`src/rtl/uart_pkg.sv`:
```
// Shared register map, ctrl/status bit positions and TX sequencer states
// for the uart_fifo_periph block.
package uart_pkg;

    localparam logic [15:0] OFS_DATA = 16'd0;
    localparam logic [15:0] OFS_STAT = 16'd1;
    localparam logic [15:0] OFS_CTRL = 16'd2;
    localparam logic [15:0] OFS_KLO  = 16'd3;
    localparam logic [15:0] OFS_KHI  = 16'd4;

    localparam int C_EIGHT = 0;
    localparam int C_PEN   = 1;
    localparam int C_OHEL  = 2;
    localparam int C_RXIE  = 3;
    localparam int C_TXIE  = 4;
    localparam int C_LOOP  = 5;

    localparam int S_RXNE   = 0;
    localparam int S_TXE    = 1;
    localparam int S_TXFULL = 2;
    localparam int S_PERR   = 3;
    localparam int S_FERR   = 4;
    localparam int S_RXOVF  = 5;
    localparam int S_TXOVF  = 6;
    localparam int S_RXFULL = 7;

    typedef enum logic [1:0] {
        T_IDLE,
        T_LOAD,
        T_BUSY
    } tx_state_t;

endpackage

```
`src/rtl/uart_fifo_periph_if.sv`:
```
// tramelblaze port bus as seen by a peripheral: address, data,
// strobes and the acknowledged interrupt line.
interface uart_fifo_periph_if;
    logic [15:0] port_id;
    logic [15:0] out_port;
    logic [15:0] in_port;
    logic        write_strobe;
    logic        read_strobe;
    logic        int_ack;
    logic        interrupt;

    modport master (
        output port_id, out_port, write_strobe, read_strobe, int_ack,
        input  in_port, interrupt
    );

    modport slave (
        input  port_id, out_port, write_strobe, read_strobe, int_ack,
        output in_port, interrupt
    );
endinterface

```
`src/rtl/rx_engine.sv`:
```
// Deserialiser: falling-edge start detect, samples mid-bit every k clocks,
// flags framing and parity errors; rxrdy holds until clr.
module rx_engine (
    input  logic        clk,
    input  logic        reset,
    input  logic        rx,
    input  logic [18:0] k,
    input  logic        eight,
    input  logic        pen,
    input  logic        even,
    input  logic        clr,
    output logic [7:0]  data,
    output logic        rxrdy,
    output logic        ferr,
    output logic        perr,
    output logic        ovf
);
    logic [2:0]  sync;
    logic        act, half, pbit, tick, rs;
    logic [18:0] cnt, lim;
    logic [3:0]  idx, nd;
    logic [7:0]  sh;

    assign rs   = sync[1];
    assign nd   = eight ? 4'd8 : 4'd7;
    assign lim  = half ? (k >> 1) : k;
    assign tick = ({1'b0, cnt} + 20'd1) >= {1'b0, lim};

    always_ff @(posedge clk or posedge reset) begin
        if (reset) begin
            sync  <= '1;
            act   <= 1'b0;
            half  <= 1'b0;
            cnt   <= '0;
            idx   <= '0;
            sh    <= '0;
            pbit  <= 1'b0;
            data  <= '0;
            rxrdy <= 1'b0;
            ferr  <= 1'b0;
            perr  <= 1'b0;
            ovf   <= 1'b0;
        end else begin
            sync <= {sync[1:0], rx};
            if (clr) rxrdy <= 1'b0;
            if (!act) begin
                // Only a high-to-low edge starts a frame
                if (sync[2] && !sync[1]) begin
                    act  <= 1'b1;
                    half <= 1'b1;
                    cnt  <= '0;
                    idx  <= '0;
                    sh   <= '0;
                end
            end else if (tick) begin
                cnt  <= '0;
                half <= 1'b0;
                idx  <= idx + 4'd1;
                if (idx == 4'd0) begin
                    if (rs) act <= 1'b0;
                end else if (idx <= nd) begin
                    sh[3'(idx - 4'd1)] <= rs;
                end else if (pen && idx == nd + 4'd1) begin
                    pbit <= rs;
                end else begin
                    act   <= 1'b0;
                    data  <= sh;
                    ferr  <= ~rs;
                    perr  <= pen & (pbit ^ (^sh) ^ ~even);
                    ovf   <= rxrdy & ~clr;
                    rxrdy <= 1'b1;
                end
            end else begin
                cnt <= cnt + 19'd1;
            end
        end
    end
endmodule

```
`src/rtl/tx_engine.sv`:
```
// Serialiser: start, 7/8 data bits LSB first, optional parity, one stop;
// each bit lasts k clocks.
module tx_engine (
    input  logic        clk,
    input  logic        reset,
    input  logic        load,
    input  logic [7:0]  data,
    input  logic [18:0] k,
    input  logic        eight,
    input  logic        pen,
    input  logic        even,
    output logic        tx,
    output logic        txrdy
);
    logic        busy, tick;
    logic [18:0] cnt;
    logic [3:0]  idx, last;
    logic [10:0] sh, frame;
    logic [7:0]  d;

    assign d     = eight ? data : {1'b0, data[6:0]};
    assign last  = 4'd8 + {3'd0, eight} + {3'd0, pen};
    assign tick  = ({1'b0, cnt} + 20'd1) >= {1'b0, k};
    assign tx    = sh[0];
    assign txrdy = ~busy;

    always_comb begin
        frame      = '1;
        frame[0]   = 1'b0;
        frame[8:1] = d;
        if (!eight) frame[8] = 1'b1;
        if (pen) frame[{3'b100, eight}] = ^d ^ ~even;
    end

    // Ones shift in from the top so the line idles high after the stop bit
    always_ff @(posedge clk or posedge reset) begin
        if (reset) begin
            busy <= 1'b0;
            cnt  <= '0;
            idx  <= '0;
            sh   <= '1;
        end else if (!busy) begin
            if (load) begin
                busy <= 1'b1;
                cnt  <= '0;
                idx  <= '0;
                sh   <= frame;
            end
        end else if (tick) begin
            cnt <= '0;
            sh  <= {1'b1, sh[10:1]};
            if (idx >= last) busy <= 1'b0;
            else             idx  <= idx + 4'd1;
        end else begin
            cnt <= cnt + 19'd1;
        end
    end
endmodule

```
`src/rtl/uart_fifo.sv`:
```
// Synchronous FIFO; a push into a full FIFO is accepted only when a pop
// happens in the same cycle, and a pop from an empty FIFO is ignored.
module uart_fifo #(
    parameter int WIDTH = 8,
    parameter int DEPTH = 16
) (
    input  logic                   clk,
    input  logic                   reset,
    input  logic                   push,
    input  logic                   pop,
    input  logic [WIDTH-1:0]       din,
    output logic [WIDTH-1:0]       dout,
    output logic                   full,
    output logic                   empty,
    output logic [$clog2(DEPTH):0] count
);
    localparam int AW = $clog2(DEPTH);

    logic [WIDTH-1:0] mem [DEPTH];
    logic [AW-1:0]    wp, rp;
    logic             do_push, do_pop;

    assign empty   = (count == '0);
    assign full    = (count == (AW+1)'(DEPTH));
    assign do_pop  = pop & ~empty;
    assign do_push = push & (~full | do_pop);
    assign dout    = mem[rp];

    always_ff @(posedge clk or posedge reset) begin
        if (reset) begin
            wp    <= '0;
            rp    <= '0;
            count <= '0;
        end else begin
            if (do_push) wp <= wp + 1'b1;
            if (do_pop)  rp <= rp + 1'b1;
            count <= count + (AW+1)'(do_push) - (AW+1)'(do_pop);
        end
    end

    always_ff @(posedge clk) begin
        if (do_push) mem[wp] <= din;
    end
endmodule

```
`src/rtl/uart_fifo_periph.sv`:
```
// UART peripheral with TX/RX FIFOs, programmable divisor and interrupt.
// Define UART_LOOPBACK_EN to enable the ctrl[5] internal loopback.
module uart_fifo_periph
    import uart_pkg::*;
#(
    parameter int          FIFO_DEPTH = 16,
    parameter logic [15:0] BASE_ADDR  = 16'h0000,
    parameter logic [18:0] DEFAULT_K  = 19'd10417
) (
    input  logic clk,
    input  logic reset,
    input  logic rx,
    output logic tx,
    uart_fifo_periph_if.slave bus
);
    localparam int CW = $clog2(FIFO_DEPTH) + 1;

    logic [5:0]    ctrl;
    logic [18:0]   k;
    logic          tx_ovf, rx_ovf;
    logic [15:0]   ofs, status;
    logic          wr_data, rd_data, rd_stat;
    logic [7:0]    tx_head, rx_byte;
    logic          tx_full, tx_empty, tx_load;
    logic [9:0]    rx_head, rx_word;
    logic          rx_full, rx_empty, rx_push;
    logic [CW-1:0] tx_count_unused, rx_count_unused;
    logic          eng_tx, eng_rx, txrdy, loop;
    logic          rxrdy, rxrdy_q, ferr, perr, ovf_unused;
    logic          src, src_q, irq;
    tx_state_t     st, st_n;
    logic [1:0]    hold, hold_n;

    assign ofs     = bus.port_id - BASE_ADDR;
    assign wr_data = bus.write_strobe && ofs == OFS_DATA;
    assign rd_data = bus.read_strobe && ofs == OFS_DATA;
    assign rd_stat = bus.read_strobe && ofs == OFS_STAT;

    always_ff @(posedge clk or posedge reset) begin
        if (reset) begin
            ctrl   <= '0;
            k      <= DEFAULT_K;
            tx_ovf <= 1'b0;
            rx_ovf <= 1'b0;
        end else begin
            if (bus.write_strobe) begin
                case (ofs)
`ifdef UART_LOOPBACK_EN
                    OFS_CTRL: ctrl <= bus.out_port[5:0];
`else
                    OFS_CTRL: ctrl <= {1'b0, bus.out_port[4:0]};
`endif
                    OFS_KLO:  k[15:0]  <= bus.out_port;
                    OFS_KHI:  k[18:16] <= bus.out_port[2:0];
                    default:  ;
                endcase
            end
            // A new overflow in the clearing cycle stays visible
            if (rd_stat) begin
                tx_ovf <= 1'b0;
                rx_ovf <= 1'b0;
            end
            if (wr_data && tx_full && !tx_load) tx_ovf <= 1'b1;
            if (rx_push && rx_full && !rd_data) rx_ovf <= 1'b1;
        end
    end

    assign status = {8'h00, rx_full, tx_ovf, rx_ovf,
                     rx_head[9] & ~rx_empty,
                     rx_head[8] & ~rx_empty,
                     tx_full, tx_empty, ~rx_empty};

    always_comb begin
        bus.in_port = '0;
        case (ofs)
            OFS_DATA: if (!rx_empty) bus.in_port = {6'd0, rx_head};
            OFS_STAT: bus.in_port = status;
            OFS_CTRL: bus.in_port = {10'd0, ctrl};
            OFS_KLO:  bus.in_port = k[15:0];
            OFS_KHI:  bus.in_port = {13'd0, k[18:16]};
            default:  bus.in_port = '0;
        endcase
    end

    uart_fifo #(.WIDTH(8), .DEPTH(FIFO_DEPTH)) u_tx_fifo (
        .clk(clk), .reset(reset),
        .push(wr_data), .pop(tx_load),
        .din(bus.out_port[7:0]), .dout(tx_head),
        .full(tx_full), .empty(tx_empty),
        .count(tx_count_unused)
    );

    uart_fifo #(.WIDTH(10), .DEPTH(FIFO_DEPTH)) u_rx_fifo (
        .clk(clk), .reset(reset),
        .push(rx_push), .pop(rd_data),
        .din(rx_word), .dout(rx_head),
        .full(rx_full), .empty(rx_empty),
        .count(rx_count_unused)
    );

    always_ff @(posedge clk or posedge reset) begin
        if (reset) begin
            st   <= T_IDLE;
            hold <= '0;
        end else begin
            st   <= st_n;
            hold <= hold_n;
        end
    end

    // txrdy is still high for a cycle or two after load; hold masks it
    always_comb begin
        st_n    = st;
        hold_n  = hold;
        tx_load = 1'b0;
        case (st)
            T_IDLE: if (txrdy && !tx_empty) st_n = T_LOAD;
            T_LOAD: begin
                tx_load = 1'b1;
                hold_n  = '0;
                st_n    = T_BUSY;
            end
            T_BUSY: begin
                if (hold != 2'd2) hold_n = hold + 2'd1;
                else if (txrdy)   st_n   = T_IDLE;
            end
            default: st_n = T_IDLE;
        endcase
    end

`ifdef UART_LOOPBACK_EN
    assign loop = ctrl[C_LOOP];
`else
    assign loop = 1'b0;
`endif
    assign eng_rx = loop ? eng_tx : rx;
    assign tx     = loop ? 1'b1 : eng_tx;

    tx_engine u_tx (
        .clk(clk), .reset(reset),
        .load(tx_load), .data(tx_head), .k(k),
        .eight(ctrl[C_EIGHT]), .pen(ctrl[C_PEN]),
        .even(~ctrl[C_OHEL]),
        .tx(eng_tx), .txrdy(txrdy)
    );

    rx_engine u_rx (
        .clk(clk), .reset(reset),
        .rx(eng_rx), .k(k),
        .eight(ctrl[C_EIGHT]), .pen(ctrl[C_PEN]),
        .even(~ctrl[C_OHEL]), .clr(rx_push),
        .data(rx_byte), .rxrdy(rxrdy),
        .ferr(ferr), .perr(perr), .ovf(ovf_unused)
    );

    assign rx_word = {ferr, perr, rx_byte};
    assign src = (ctrl[C_RXIE] & ~rx_empty) |
                 (ctrl[C_TXIE] & tx_empty);

    always_ff @(posedge clk or posedge reset) begin
        if (reset) begin
            rxrdy_q <= 1'b0;
            rx_push <= 1'b0;
            src_q   <= 1'b0;
            irq     <= 1'b0;
        end else begin
            rxrdy_q <= rxrdy;
            rx_push <= rxrdy & ~rxrdy_q;
            src_q   <= src;
            if (src && !src_q)    irq <= 1'b1;
            else if (bus.int_ack) irq <= 1'b0;
        end
    end

    assign bus.interrupt = irq;
endmodule
```
`src/flat_wrapper.sv`:
```
// flat-port wrapper written by rule: the top's interface ports become plain ports
module uart_fifo_periph_flat import uart_pkg::*;
#(
    parameter int          FIFO_DEPTH = 16,
    parameter logic [15:0] BASE_ADDR  = 16'h0000,
    parameter logic [18:0] DEFAULT_K  = 19'd10417
)
  (clk, reset, rx, tx, bus_port_id, bus_out_port, bus_write_strobe, bus_read_strobe, bus_int_ack, bus_in_port, bus_interrupt);
  uart_fifo_periph_if bus_i ();
  input  logic clk;
  input  logic reset;
  input  logic rx;
  output logic tx;
  input wire logic [$bits(bus_i.port_id)-1:0] bus_port_id;
  input wire logic [$bits(bus_i.out_port)-1:0] bus_out_port;
  input wire logic [$bits(bus_i.write_strobe)-1:0] bus_write_strobe;
  input wire logic [$bits(bus_i.read_strobe)-1:0] bus_read_strobe;
  input wire logic [$bits(bus_i.int_ack)-1:0] bus_int_ack;
  output wire logic [$bits(bus_i.in_port)-1:0] bus_in_port;
  output wire logic [$bits(bus_i.interrupt)-1:0] bus_interrupt;
  assign bus_i.port_id = bus_port_id;
  assign bus_i.out_port = bus_out_port;
  assign bus_i.write_strobe = bus_write_strobe;
  assign bus_i.read_strobe = bus_read_strobe;
  assign bus_i.int_ack = bus_int_ack;
  assign bus_in_port = bus_i.in_port;
  assign bus_interrupt = bus_i.interrupt;
  uart_fifo_periph #(.FIFO_DEPTH(FIFO_DEPTH), .BASE_ADDR(BASE_ADDR), .DEFAULT_K(DEFAULT_K)) u_core (.clk(clk), .reset(reset), .rx(rx), .tx(tx), .bus(bus_i));
endmodule
```
`config.mk`:
```
export PLATFORM = asap7
export DESIGN_NAME = uart_fifo_periph_flat
export DESIGN_NICKNAME = d
export VERILOG_FILES = /design/src/rtl/uart_pkg.sv /design/src/rtl/uart_fifo_periph_if.sv /design/src/rtl/rx_engine.sv /design/src/rtl/tx_engine.sv /design/src/rtl/uart_fifo.sv /design/src/rtl/uart_fifo_periph.sv /design/src/flat_wrapper.sv
export SDC_FILE = /design/constraint.sdc
export NUM_CORES = 1
export LEC_CHECK = 0
export BUFFER_PORTS_ARGS = -buffer_cell BUFx2_ASAP7_75t_R
export CORE_MARGIN = 3
export CORE_UTILIZATION = 30
export CORNER = TC
export DETAILED_ROUTE_END_ITERATION = 12
export PLACE_DENSITY = 0.52
export SLEW_MARGIN = 20
export SYNTH_ARGS = -nofsm -noshare
export SYNTH_HDL_FRONTEND = slang
export SYNTH_HIERARCHICAL = 1
export SYNTH_MINIMUM_KEEP_SIZE = 0
export SYNTH_SLANG_ARGS = --single-unit
```
`constraint.sdc`:
```
# times in ps, capacitances in fF
create_clock -name clk -period 500 [get_ports clk]
set_input_delay 0 -clock clk [delete_from_list [all_inputs] [get_ports clk]]
set_output_delay 0 -clock clk [all_outputs]
set_load 1 [all_outputs]
```
## After elaboration in Yosys (flattened, before gate mapping)

Memory sizes are Yosys's and may differ from the RTL's.
Cells that the tools add are included.

| storage, ports and cells | value |
|---|---|
| output and inout bits | 18 |
| RAM bits | 288 |
| register bits after elaboration | 143 |
| memories kept | 2 |
| word-level logic and storage cells | 218 |
| input port bits | 38 |

Memory list:

| memory | depth | width | read ports | clocked after Yosys merged registers in | write ports | line | text |
|---|---|---|---|---|---|---|---|
| u_core.u_rx_fifo.mem | 16 | 10 | 1 | 0 | 1 | uart_fifo.sv:19 | `logic [WIDTH-1:0] mem [DEPTH];` |
| u_core.u_tx_fifo.mem | 16 | 8 | 1 | 0 | 1 | uart_fifo.sv:19 |  |

| operators by class | value |
|---|---|
| mux-type cells | 70 |
| reduce and logical (&&, ||, !) cells | 42 |
| magnitude comparators | 8 |
| bitwise logic cells | 26 |
| equality and inequality tests | 19 |
| add/subtract/negate cells | 19 |

Operators with widths:

| kind | count |
|---|---|
| $mux W19 | 7 |
| $pmux W16 S5 | 1 |
| $mux W8 | 6 |
| $mux W11 | 4 |
| $add A19 B1 Y20 const B | 2 |
| $ge A20 B19 Y1 | 2 |
| $add A19 B1 Y19 const B | 2 |
| $mux W1 | 33 |
| $eq A16 B2 Y1 const B | 2 |
| $mux W4 | 8 |
| $add A4 B1 Y4 const B | 7 |
| $eq A16 B1 Y1 const B | 1 |
| $eq A16 B3 Y1 const B | 1 |
| $logic_not A16 Y1 | 1 |
| $reduce_xor A8 Y1 | 2 |
| $logic_and A1 B1 Y1 | 13 |
| $reduce_and A2 Y1 | 6 |
| $reduce_bool A2 Y1 | 6 |
| $bwmux W11 | 1 |
| $add A5 B1 Y5 | 2 |
| $and A1 B1 Y1 | 10 |
| $eq A5 B5 Y1 const B | 2 |
| $logic_not A5 Y1 | 2 |
| $mux W10 | 1 |
| 31 further kinds | 62 |

## Depth between registers and ports, before layout

Gate-level depths: netlist of run 1.

| logic depth | value |
|---|---|
| word-level depth | 10 |
| mapped depth | 15 |
| mapped depth without buffers | 13 |

## Cells and area by module

Netlist of run 1, hierarchy kept.

Modules (own cells, without submodules):

| module | sequential area each (µm²) | times used | area each (µm²) | cells each |
|---|---|---|---|---|
| uart_fifo at u_core.u_rx_fifo | 51.584 | 1 | 120.445 | 955 |
| uart_fifo at u_core.u_tx_fifo | 42.253 | 1 | 98.721 | 781 |
| rx_engine | 18.575 | 1 | 56.702 | 429 |
| tx_engine | 12.889 | 1 | 40.897 | 308 |
| uart_fifo_periph | 12.889 | 1 | 31.755 | 254 |

## Worst setup path before layout of run 1

No wires, ideal clock.

| timing | value |
|---|---|
| path type | reg2reg |
| start point | reg u_core.u_tx.cnt[2] |
| end point | reg u_core.u_tx.idx[3] |
| path slack | -35.3 ps |
| clock period less this slack | 535.3 ps |
| required time | 474.6 ps |
| stages on the path, launching flop included | 14 |
| arrival time | 509.9 ps |
| buffers on the path | 3 |
| library setup time | 25.4 ps |
| cells stage by stage | DFFASRHQNx1 BUFx6f OR5x1 OR5x1 BUFx3 OR3x1 OR4x2 XNOR2x1 AO22x2 OR3x1 OA211x2 BUFx6f OR5x1 AOI21x1 |

| between the ends | value |
|---|---|
| word-level cells in the longest chain between the ends | 4 |

RTL lines:

| element | line | text |
|---|---|---|
| from (decl) | tx_engine.sv:16 | `logic [18:0] cnt;` |
| from (signal assigned) | tx_engine.sv:55 | `cnt <= cnt + 19'd1;` |
| $add A19 B1 Y20 | tx_engine.sv:23 | `assign tick = ({1'b0, cnt} + 20'd1) >= {1'b0, k};` |
| $ge A20 B19 Y1 | tx_engine.sv:23 |  |
| $ne A2 B1 Y1 (no source line) | n/a |  |
| $reduce_and A3 Y1 (no source line) | n/a |  |
| to (signal assigned) | tx_engine.sv:53 | `else idx <= idx + 4'd1;` |
| to (decl) | tx_engine.sv:17 | `logic [3:0] idx, last;` |

Every way passes these cells.
A chain may end at the register's enable or synchronous reset.

## Worst setup path after layout of run 1

| timing | value |
|---|---|
| start point | reg u_core.u_tx.cnt[0] |
| end point | reg u_core.u_tx.sh[2] |

| between the ends | value |
|---|---|
| word-level cells in the longest chain between the ends | 4 |

RTL lines:

| element | line | text |
|---|---|---|
| $add A19 B1 Y20 | tx_engine.sv:23 |  |
| $ge A20 B19 Y1 | tx_engine.sv:23 |  |
| $ne A2 B1 Y1 (no source line) | n/a |  |
| $reduce_and A2 Y1 (no source line) | n/a |  |
| to (signal assigned) | tx_engine.sv:47 | `sh <= frame;` |
| to (signal assigned) | tx_engine.sv:51 | `sh <= {1'b1, sh[10:1]};` |
| to (decl) | tx_engine.sv:18 | `logic [10:0] sh, frame;` |

Every way passes these cells.

==> metrics.txt, run 1 <==
CP Data Required Time=587 ps; Post-Syn Area=347.8 sq um; Diodes inserted=0; DRT antenna net count=0; die height=40.05 microns; pin count of the biggest net entering global routing=83; combinational cell fraction of total power=7.7%; Internal Dissipation=1.413 mW; result of the run=complete, but fails checks; vias post-DR=25320; placer congestion estimate=0.5644; fraction of power consumed by the clock network=42.9%; Hold Vio Cnt, Final=0; first-iteration detailed-routing DRC count=818; RSZ-0062 raised after global routing=true; worst-skew pair later-pin latency=103 ps; share of layout cells above drive strength 1=27.83%; slack of the critical path=-6.499 ps; total overflow reported by the global router=0; M2 routed wirelength after detailed routing=3717 microns; wire length of the first global-routing pass=12850 microns; GRT Resource Usage Total=6.181%; warnings from Yosys=37; count of final max-slew check failures=0; post-route setup TNS=-44.75 ps; routed length on M4=650 microns; maximum ir drop on the vdd rail=2849 uV; cells after synthesis=2722; die outline width=40.05 microns; switching part of the total power=25.03%; worst hold margin=3.666 ps; router iterations before antenna repair=4; total clock sinks=430; CTS root buffer=BUFx8; failing checks=setup timing; WL M3=4177 microns; final setup fails=12; number of rows in the core area=125; Tightest Hold Check Type=input port to flip-flop; vias in the first global route=22080; Longest Clk Path Bufs=3; maximum clock frequency=1974 MHz; Worst slew margin=36.95%; minimum clock period after layout=506.5 ps; critical path fanouts, max=8; Syn Area/Cell=0.1278 sq um; clock-pin slew on the worst setup and hold paths=18 ps; via density per instance=7.623; Post-Route WL=8667 microns; floorplan die area=1604 sq um; sw power=0.4720 mW; Core Region=1148 sq um; register share of total power=49.4%; overall power consumption=1.886 mW; TritonCTS clock tree=built; worst setup path category=flip-flop to flip-flop; arrival time of the worst setup path=593 ps; number of levels in the clock H-tree=1; total of max-cap violations=0; synthesis-to-layout area growth=10.37%; Post-Place Cells=3149; slew at the pin closest to its max-slew limit=201.8 ps; post-layout instance count excluding filler cells=3321; mean routed wirelength per cell=2.610 microns; Port Buffer Count=55; CTS buffer count=26; final net count=3029; Power per Cell Area=4912 nW/um^2; HPWL after DPL=5859 microns; final clock period utilization by the worst path=101.3%; crit start category=flip-flop; Post-Place Setup Slack=-2.142 ps; leakage=380.4 nW; post-route DRC violation count=0; endpoint class of the critical path=flip-flop; I/O Pins=56; Starting Density=30.29%; Fin Clk Skew=14.07 ps
[metrics by stage]
step           cell area [sq um]  utilization (%)
2_1_floorplan              354.1                -
3_5_place_dp               363.4            31.65
3_3_place_gp               363.4            31.65
6_report                   383.9            33.44
5_1_grt                    383.9            33.44
4_1_cts                    382.7            33.33
[per-layer routing]
metal	vias up	track usage (%)	share of wire [%]
M1	9791	-	-
M2	14370	15.31	43
M3	1086	12.39	48
M4	68	1.430	7.5
M5	0	0.7191	1.4
M6	0	0	0
M7	-	0	0
[registers in the layout (all words and copies together), names as in the netlist, 5 cells and up]
signal,flops
u_core/u_rx_fifo/mem,160
u_core/u_tx_fifo/mem,128
u_core/k,19
u_core/u_rx/cnt,19
u_core/u_tx/cnt,19
u_core/u_tx/sh,10
u_core/u_rx/data,8
u_core/u_rx/sh,8
u_core/ctrl,5
u_core/u_rx_fifo/count,5
u_core/u_tx_fifo/count,5
[path summary, 6_finish.rpt]
path / from / to / slack [ps] / depth (start not counted)
worst min register to register: u_core/u_rx/sync[0]$_DFF_PP1_ / u_core/u_rx/sync[1]$_DFF_PP1_ / 44 / 1
worst min-delay path: bus_out_port[4] / u_core/k[4]$_DFFE_PP1P_ / 4 / 7
worst max-delay path: u_core/u_tx/cnt[0]$_DFFE_PP0P_ / u_core/u_tx/sh[2]$_DFFE_PP1P_ / -6 / 11
worst max register to register: u_core/u_tx/cnt[0]$_DFFE_PP0P_ / u_core/u_tx/sh[2]$_DFFE_PP1P_ / -6 / 11
max in group asynchronous: reset / u_core/k[11]$_DFFE_PP1P_ / 328 / 8
min in group asynchronous: reset / u_core/u_rx/rxrdy$_DFF_PP0_ / 22 / 7
[critical path: stages (launching register included)]
cell and delay (ps):
DFFASRHQNx1 62, OR5x1 63, OR5x1 60, BUFx6f 28, OR2x2 25, OR3x1 28, OA211x2 35, OA21x2 24
AO221x1 37, OA211x2 50, OR2x6 36, AO222x2 41
[final cells by class]
type	count	area, sq um
multi-input cells	1717	178.3
clock inverters	9	1.006
repair buffers	296	25.06
flip-flops and latches	430	137.8
well taps	313	9.127
inverters	376	16.46
tie cells	142	6.211
clock buffers	38	9.944
fillers	5407	764.3
[cells in the final DEF (no fill, tap or decap), drive strengths merged, types with 8 or more instances in the layout]
master and instances:
AND2 80, AND3 210, AND4 27, AND5 13, AO21 347, AO22 8, AO221 11, AO32 27
AOI21 148, AOI211 11, BUF 334, DFFASRHQN 142, DFFHQN 288, INV 384, NAND2 215, NAND3 8
NOR2 44, NOR3 9, OA21 77, OA211 163, OA33 41, OAI21 26, OAI22 20, OR2 31
OR3 58, OR4 30, OR5 9, TIEHI 142, XNOR2 61, XOR2 16
[power groups by stage]
| stage | clock (mW) | sequential, mW | combinational [mW] |
|---|---|---|---|
| floorplan | 0 | 0.965 | 0.0940 |
| global placement | 0 | 0.962 | 0.129 |
| detailed placement | 0 | 0.961 | 0.129 |
| CTS | 0.819 | 0.933 | 0.140 |
| global route | 0.849 | 0.930 | 0.151 |
| finish | 0.810 | 0.931 | 0.144 |
[repair_timing]
action / in CTS / in global routing
hold buffers: 108 / 0
pin swaps: 9 / 23
gates resized for setup: 2 / 5
gates cloned: 3 / 1
endpoints found under the setup margin: 13 / 42
endpoints found under the hold margin: 267 / 0
setup buffers: 2 / 11
No activity file was read; power rests on OpenSTA's default activity.
==> run 2, diff against run 1 <==
--- a/config.mk
+++ b/config.mk
@@ -6,6 +6,7 @@
 export NUM_CORES = 1
 export LEC_CHECK = 0
 export BUFFER_PORTS_ARGS = -buffer_cell BUFx2_ASAP7_75t_R
+export CORE_ASPECT_RATIO = 0.5
 export CORE_MARGIN = 3
 export CORE_UTILIZATION = 30
 export CORNER = TC
==> run 2 against run 1 <==
The flow now finishes without violations. Wire length is 2.4% higher. Clock skew is 5.4 ps lower. Utilization hardly changed. Global-route usage about the same. Power rose by 9.3%. Clock-buffer cell count decreased by 2. Flip-flop and latch count stayed put. Register-to-register slack better by 17 ps. Hold slack improved by 7.4 ps. Clock power up 22%. Critical path depth increased by 1. Combinational power barely moved. Critical path type unchanged. Critical endpoint is now u_core/u_tx/cnt[14]$_DFFE_PP0P_. Largest cell class unchanged.
==> metrics.txt, run 2 (synthesis results as in run 1) <==
first-iteration detailed-routing DRC count=602 (-26%); number of rows in the core area=88 (-30%); end point of the worst hold path=u_core/k[7]$_DFFE_PP1P_; biggest regs=u_core/u_rx_fifo/mem: 160 flops, u_core/u_tx_fifo/mem: 128 flops; Core Region=1143 sq um (-0.43%); number of levels in the clock H-tree=1 (unchanged); total of max-cap violations=0 (unchanged); synthesis-to-layout area growth=9.959%; max FFs per register=160 (unchanged); maximum ir drop on the vdd rail=2860 uV (+0.39%); clock-pin slew on the worst setup and hold paths=17 ps (about the same); Power per Cell Area=5387 nW/um^2 (+9.7%); Fin Clk Skew=8.627 ps (-5.440 ps); router iterations before antenna repair=4 (unchanged); pin count of the biggest net entering global routing=47 (-43%); overall power consumption=2.060 mW (+9.3%); die outline width=54.15 microns (+35%); min-delay src=bus_out_port[7]; TritonCTS clock tree=built; final clock period utilization by the worst path=97.82% (-3.5 points); capture point of the worst reg-to-reg path=u_core/u_tx/cnt[14]$_DFFE_PP0P_; via density per instance=8.025 (+5.3%); die height=30.08 microns (-25%); Tightest Hold Check Type=input port to flip-flop; wire length of the first global-routing pass=13070 microns (+1.8%); fin area=382.5 sq um (-0.37%); hold depth=6 (-1); slack of the critical path=10.91 ps (+17.41 ps); placer congestion estimate=0.5648 (about the same); Diodes inserted=0 (unchanged); RSZ-0062 raised after global routing=true; Port Buffer Count=55 (unchanged); floorplan die area=1629 sq um (+1.5%); DRT antenna net count=0 (unchanged); final setup fails=0 (-12); worst-skew pair later-pin latency=84 ps (-20 ps); endpoint class of the critical path=flip-flop; worst hold margin=11.08 ps (+7.410 ps); result of the run=finished, final reports clean; worst setup path category=flip-flop to flip-flop; number of cells traversed by the worst register-to-register path=12 (+1); arrival time of the worst setup path=565 ps (-29 ps); Final Util=33.46% (about the same); register-to-register path setup slack=11 ps (+17 ps); Starting Density=30.43% (+0.13 points); critical path fanouts, max=7 (-1); Worst slew margin=35.90% (-1.0 points); Post-Route WL=8871 microns (+2.4%); leading cell types in the layout, fill and taps excluded=376 x INVx1, 347 x AO21x1, 288 x DFFHQNx1, 214 x NAND2x1, 210 x AND3x1; Longest Clk Path Bufs=3 (unchanged); vias post-DR=25670 (+1.4%); leakage=382.8 nW (+0.64%); total overflow reported by the global router=0 (unchanged); CP Data Required Time=576 ps (-11 ps); RR Startpoint=u_core/u_tx/cnt[3]$_DFFE_PP0P_; vias in the first global route=22320 (+1.1%); CTS buffer count=24 (-7.7%); count of final max-slew check failures=0 (unchanged); area of placed instances=360.0 sq um (-0.95%); Hold Vio Cnt, Final=0 (unchanged); commonest non-fill, non-tap cell in the layout=INVx1; minimum clock period after layout=489.1 ps (-17.41 ps); Post-Place Setup Slack=6.964 ps (+9.106 ps); CTS root buffer=BUFx16f; slew at the pin closest to its max-slew limit=205.1 ps (+3.357 ps); crit start category=flip-flop; mean routed wirelength per cell=2.773 microns (+6.3%); share of layout cells above drive strength 1=27.10% (-0.73 points); final net count=3002 (-0.89%); top register by number of flip-flops=u_core/u_rx_fifo/mem; GRT Resource Usage Total=6.215% (+0.034 points); HPWL after DPL=5875 microns (+0.28%); maximum clock frequency=2045 MHz (+3.6%); total clock sinks=430 (unchanged); post-route DRC violation count=0 (unchanged); I/O Pins=56 (unchanged)
run 2: changes by cell type in the layout (fill, tap and decap cells not counted), sizes merged:
cell,previous run,this run
OA211,163,162
BUF,334,308
INV,384,381
run 2: worst max path at each step:
stage	start	end	slack (ps)	cells past startpoint
3_5_place_dp	u_core/u_tx/cnt[3]$_DFFE_PP0P_	u_core/u_tx/cnt[14]$_DFFE_PP0P_	7	12
4_1_cts	u_core/u_tx/cnt[3]$_DFFE_PP0P_	u_core/u_tx/cnt[14]$_DFFE_PP0P_	3	12
3_3_place_gp	u_core/u_tx/cnt[3]$_DFFE_PP0P_	u_core/u_tx/cnt[14]$_DFFE_PP0P_	11	12
5_1_grt	u_core/u_tx/cnt[3]$_DFFE_PP0P_	u_core/u_tx/cnt[13]$_DFFE_PP0P_	-3	12
2_1_floorplan	u_core/u_tx/cnt[1]$_DFFE_PP0P_	u_core/u_tx/idx[3]$_DFFE_PP0P_	-19	12
6_report	u_core/u_tx/cnt[3]$_DFFE_PP0P_	u_core/u_tx/cnt[14]$_DFFE_PP0P_	11	12
run 2: critical path, cell delays in order (launching register included):
cell	delay, ps
DFFASRHQNx1	61
OR5x1	54
OR5x1	52
BUFx6f	27
OR2x2	25
OR3x1	28
OA211x2	35
OA21x2	24
AO221x1	40
OA211x2	53
BUFx6f	29
AND3x1	17
AO221x1	30
run 2: power breakdown:
group	leakage [nW]	switching [mW]	internal (mW)
sequential	86.0	0.00717	0.924
combinational	275	0.0794	0.0623
clock	22.0	0.386	0.601
total	383	0.473	1.59
run 2: final cells by class:
cell class / count / area (sq um)
clock inverters: 6 / 0.7582
multi-input cells: 1716 / 178.2
clock buffers: 36 / 13.28
inverters: 376 / 16.46
well taps: 221 / 6.444
repair buffers: 272 / 23.28
flip-flops and latches: 430 / 137.8
fillers: 5270 / 760.7
tie cells: 142 / 6.211
run 2: layer usage:
metal  share of wire, %  track usage (%)  wire [microns]  up-vias
M1                    -                -               -     9733
M6                    0                0               0        0
M2                   43            15.48            3824    14630
M3                   49            12.69            4307     1162
M7                    0                0               0        -
M5                  2.4           0.9146             209        2
M4                  6.0           0.8331             529      150
run 2: per-stage QoR:
step                      TNS (ps)  std cells
final                            0       3199
after global routing        -8.148       3199
after CTS                        0       3185
after detailed placement         0       3051
after global placement           0       3051
after floorplan             -251.8       2859
run 2: what timing repair did:
action	4_1_cts	5_1_grt
resized for setup	0	9
endpoints found under the setup margin	0	34
endpoints found under the hold margin	224	0
hold buffers	92	0
setup buffers	0	9
==> run 3, diff against run 2 <==
--- a/config.mk
+++ b/config.mk
@@ -11,6 +11,7 @@
 export CORE_UTILIZATION = 30
 export CORNER = TC
 export DETAILED_ROUTE_END_ITERATION = 12
+export MAX_ROUTING_LAYER = M5
 export PLACE_DENSITY = 0.52
 export SLEW_MARGIN = 20
 export SYNTH_ARGS = -nofsm -noshare
==> run 3 against run 2 <==
Clock-buffer cell count is 3 lower. Fmax shrank 0.68%. Wire length shrank 0.96%. Hold slack worse by 1.4 ps. Critical path type unchanged. First-iteration DRC count rose by 13%. Worst setup slack got worse by 3.4 ps. Clock power fell by 4.4%.
==> metrics.txt, run 3 (synthesis results as in run 1) <==
via density per instance=8.001 (-0.31%); CTS buffer count=24 (unchanged); Tightest Hold Check Type=input port to flip-flop; worst hold margin=9.718 ps (-1.358 ps); top register by number of flip-flops=u_core/u_rx_fifo/mem; Hold Vio Cnt, Final=0 (unchanged); area of placed instances=360.0 sq um (unchanged); post-layout instance count excluding filler cells=3201 (+0.063%); maximum ir drop on the vdd rail=3365 uV (+18%); pin count of the biggest net entering global routing=47 (unchanged); minimum clock period after layout=492.5 ps (+3.373 ps); number of rows in the core area=88 (unchanged); worst-skew pair later-pin latency=83 ps (about the same); commonest non-fill, non-tap cell in the layout=INVx1; vias post-DR=25610 (-0.25%); crit start category=flip-flop; Post-Place Setup Slack=7.653 ps (+0.6897 ps); post-route DRC violation count=0 (unchanged); wire length of the first global-routing pass=13000 microns (-0.54%); final clock period utilization by the worst path=98.49% (+0.67 points); Post-Place Cells=3051 (unchanged); mean routed wirelength per cell=2.745 microns (-1.0%); slack of the critical path=7.538 ps (-3.373 ps); total of max-cap violations=0 (unchanged); Fin Clk Skew=7.758 ps (-0.8694 ps); HPWL after DPL=5871 microns (about the same); Power per Cell Area=5275 nW/um^2 (-2.1%); crit-path max cell delay=66 ps (+5 ps); die outline width=54.15 microns (unchanged); total overflow reported by the global router=0 (unchanged); biggest regs=u_core/u_rx_fifo/mem: 160 flops, u_core/u_tx_fifo/mem: 128 flops; synthesis-to-layout area growth=9.813%; share of layout cells above drive strength 1=27.18% (+0.082 points); result of the run=finished, final reports clean; GRT Resource Usage Total=7.996% (+1.8 points); arrival time of the worst setup path=566 ps (about the same); final setup fails=0 (unchanged); slew at the pin closest to its max-slew limit=204.5 ps (-0.5800 ps); Cell Chain, Critical Path=OR5x1 > OR2x2 > OR4x1 > AO32x1 > AO221x1 > OR4x1 > OA221x2 > OA211x2 > BUFx6f > AO21x1 > AO21x1; critical path fanouts, max=8 (+1); placer congestion estimate=0.6234 (+10%); fin area=382.0 sq um (-0.13%); router iterations before antenna repair=4 (unchanged); I/O Pins=56 (unchanged); maximum clock frequency=2031 MHz (-0.68%); vias in the first global route=22220 (-0.43%); Diodes inserted=0 (unchanged); floorplan die area=1629 sq um (unchanged); CTS root buffer=BUFx16f; Starting Density=30.43% (unchanged); final net count=3003 (+0.033%); total clock sinks=430 (unchanged); leakage=380.9 nW (-0.51%); max FFs per register=160 (unchanged); Port Buffer Count=55 (unchanged); CP Data Required Time=573 ps (-3 ps); number of levels in the clock H-tree=1 (unchanged); Worst slew margin=36.08% (+0.18 points); leading cell types in the layout, fill and taps excluded=375 x INVx1, 347 x AO21x1, 288 x DFFHQNx1, 214 x NAND2x1, 210 x AND3x1; slowest CP cell=DFFASRHQNx1; endpoint class of the critical path=flip-flop; worst setup path category=flip-flop to flip-flop; Longest Clk Path Bufs=3 (unchanged); first-iteration detailed-routing DRC count=681 (+13%); count of final max-slew check failures=0 (unchanged); Core Region=1143 sq um (unchanged); TritonCTS clock tree=built; DRT antenna net count=0 (unchanged); die height=30.08 microns (unchanged); Post-Route WL=8786 microns (-0.96%); clock-pin slew on the worst setup and hold paths=17 ps (about the same)
-- run 3: changes by cell type in the layout (fill, tap and decap cells not counted), sizes merged --
cell	previous run	this run
BUF	308	306
CKINVDC	1	3
INV	381	383
-- run 3: worst paths after layout --
kind                                                 start                               to  slack, ps  cells after the start
max in group asynchronous                            reset         u_core/k[11]$_DFFE_PP1P_        332                      7
min                                        bus_out_port[7]          u_core/k[7]$_DFFE_PP1P_         10                      6
min in group asynchronous                            reset    u_core/u_rx/sync[0]$_DFF_PP1_         17                      6
min reg2reg                  u_core/u_rx/sync[0]$_DFF_PP1_    u_core/u_rx/sync[1]$_DFF_PP1_         48                      1
max                        u_core/u_rx/cnt[12]$_DFFE_PP0P_  u_core/u_rx/cnt[16]$_DFFE_PP0P_          8                     11
max reg2reg                u_core/u_rx/cnt[12]$_DFFE_PP0P_  u_core/u_rx/cnt[16]$_DFFE_PP0P_          8                     11
-- run 3: per-stage QoR --
stage | util (%) | setup TNS [ps] | power (mW)
floorplan | - | -251.8 | 1.059
global placement | 31.49 | 0 | 1.088
detailed placement | 31.49 | 0 | 1.088
CTS | 33.30 | 0 | 2.024
global route | 33.41 | -0.3624 | 2.058
finish | 33.41 | 0 | 2.015
-- run 3: power by group --
| group | internal (mW) | switching (mW) | leakage (nW) |
|---|---|---|---|
| Clock | 0.556 | 0.388 | 20.7 |
| Sequential | 0.924 | 0.00815 | 86.0 |
| Combinational | 0.0609 | 0.0781 | 274 |
| Total | 1.54 | 0.474 | 381 |
-- run 3: worst max-delay path, delay by kind of cell (launching register included) --
family	cells	cell delay (ps)
AO/OA/AOI/OAI	6	201
buffers and inverters	1	28
flip-flops	1	66
AND/OR/NAND/NOR	4	183
-- run 3: layout make-up --
cell class	count	area, sq um
tap	221	6.444
fill	5295	761.2
inverter	376	16.46
sequential	430	137.8
clock buffer	33	12.16
clock inverter	10	1.545
timing repair buffer	273	23.11
multi-input combinational	1716	178.2
tie	142	6.211
-- run 3: repair_timing --
action | in CTS | in global routing
setup buffers | 0 | 8
hold endpoints to repair | 234 | 0
resized for setup | 0 | 4
hold buffers | 96 | 0
endpoints found under the setup margin | 0 | 27
-- run 3: routing by layer --
metal | wire length [microns] | part of all wire (%) | track usage [%] | vias to the layer above
M1 | - | - | - | 9734
M2 | 3824 | 44 | 15.36 | 14630
M3 | 4296 | 49 | 12.72 | 1130
M4 | 484 | 5.5 | 0.7088 | 117
M5 | 180 | 2.0 | 0.7836 | 0
M6 | 0 | 0 | - | 0
M7 | 0 | 0 | - | -
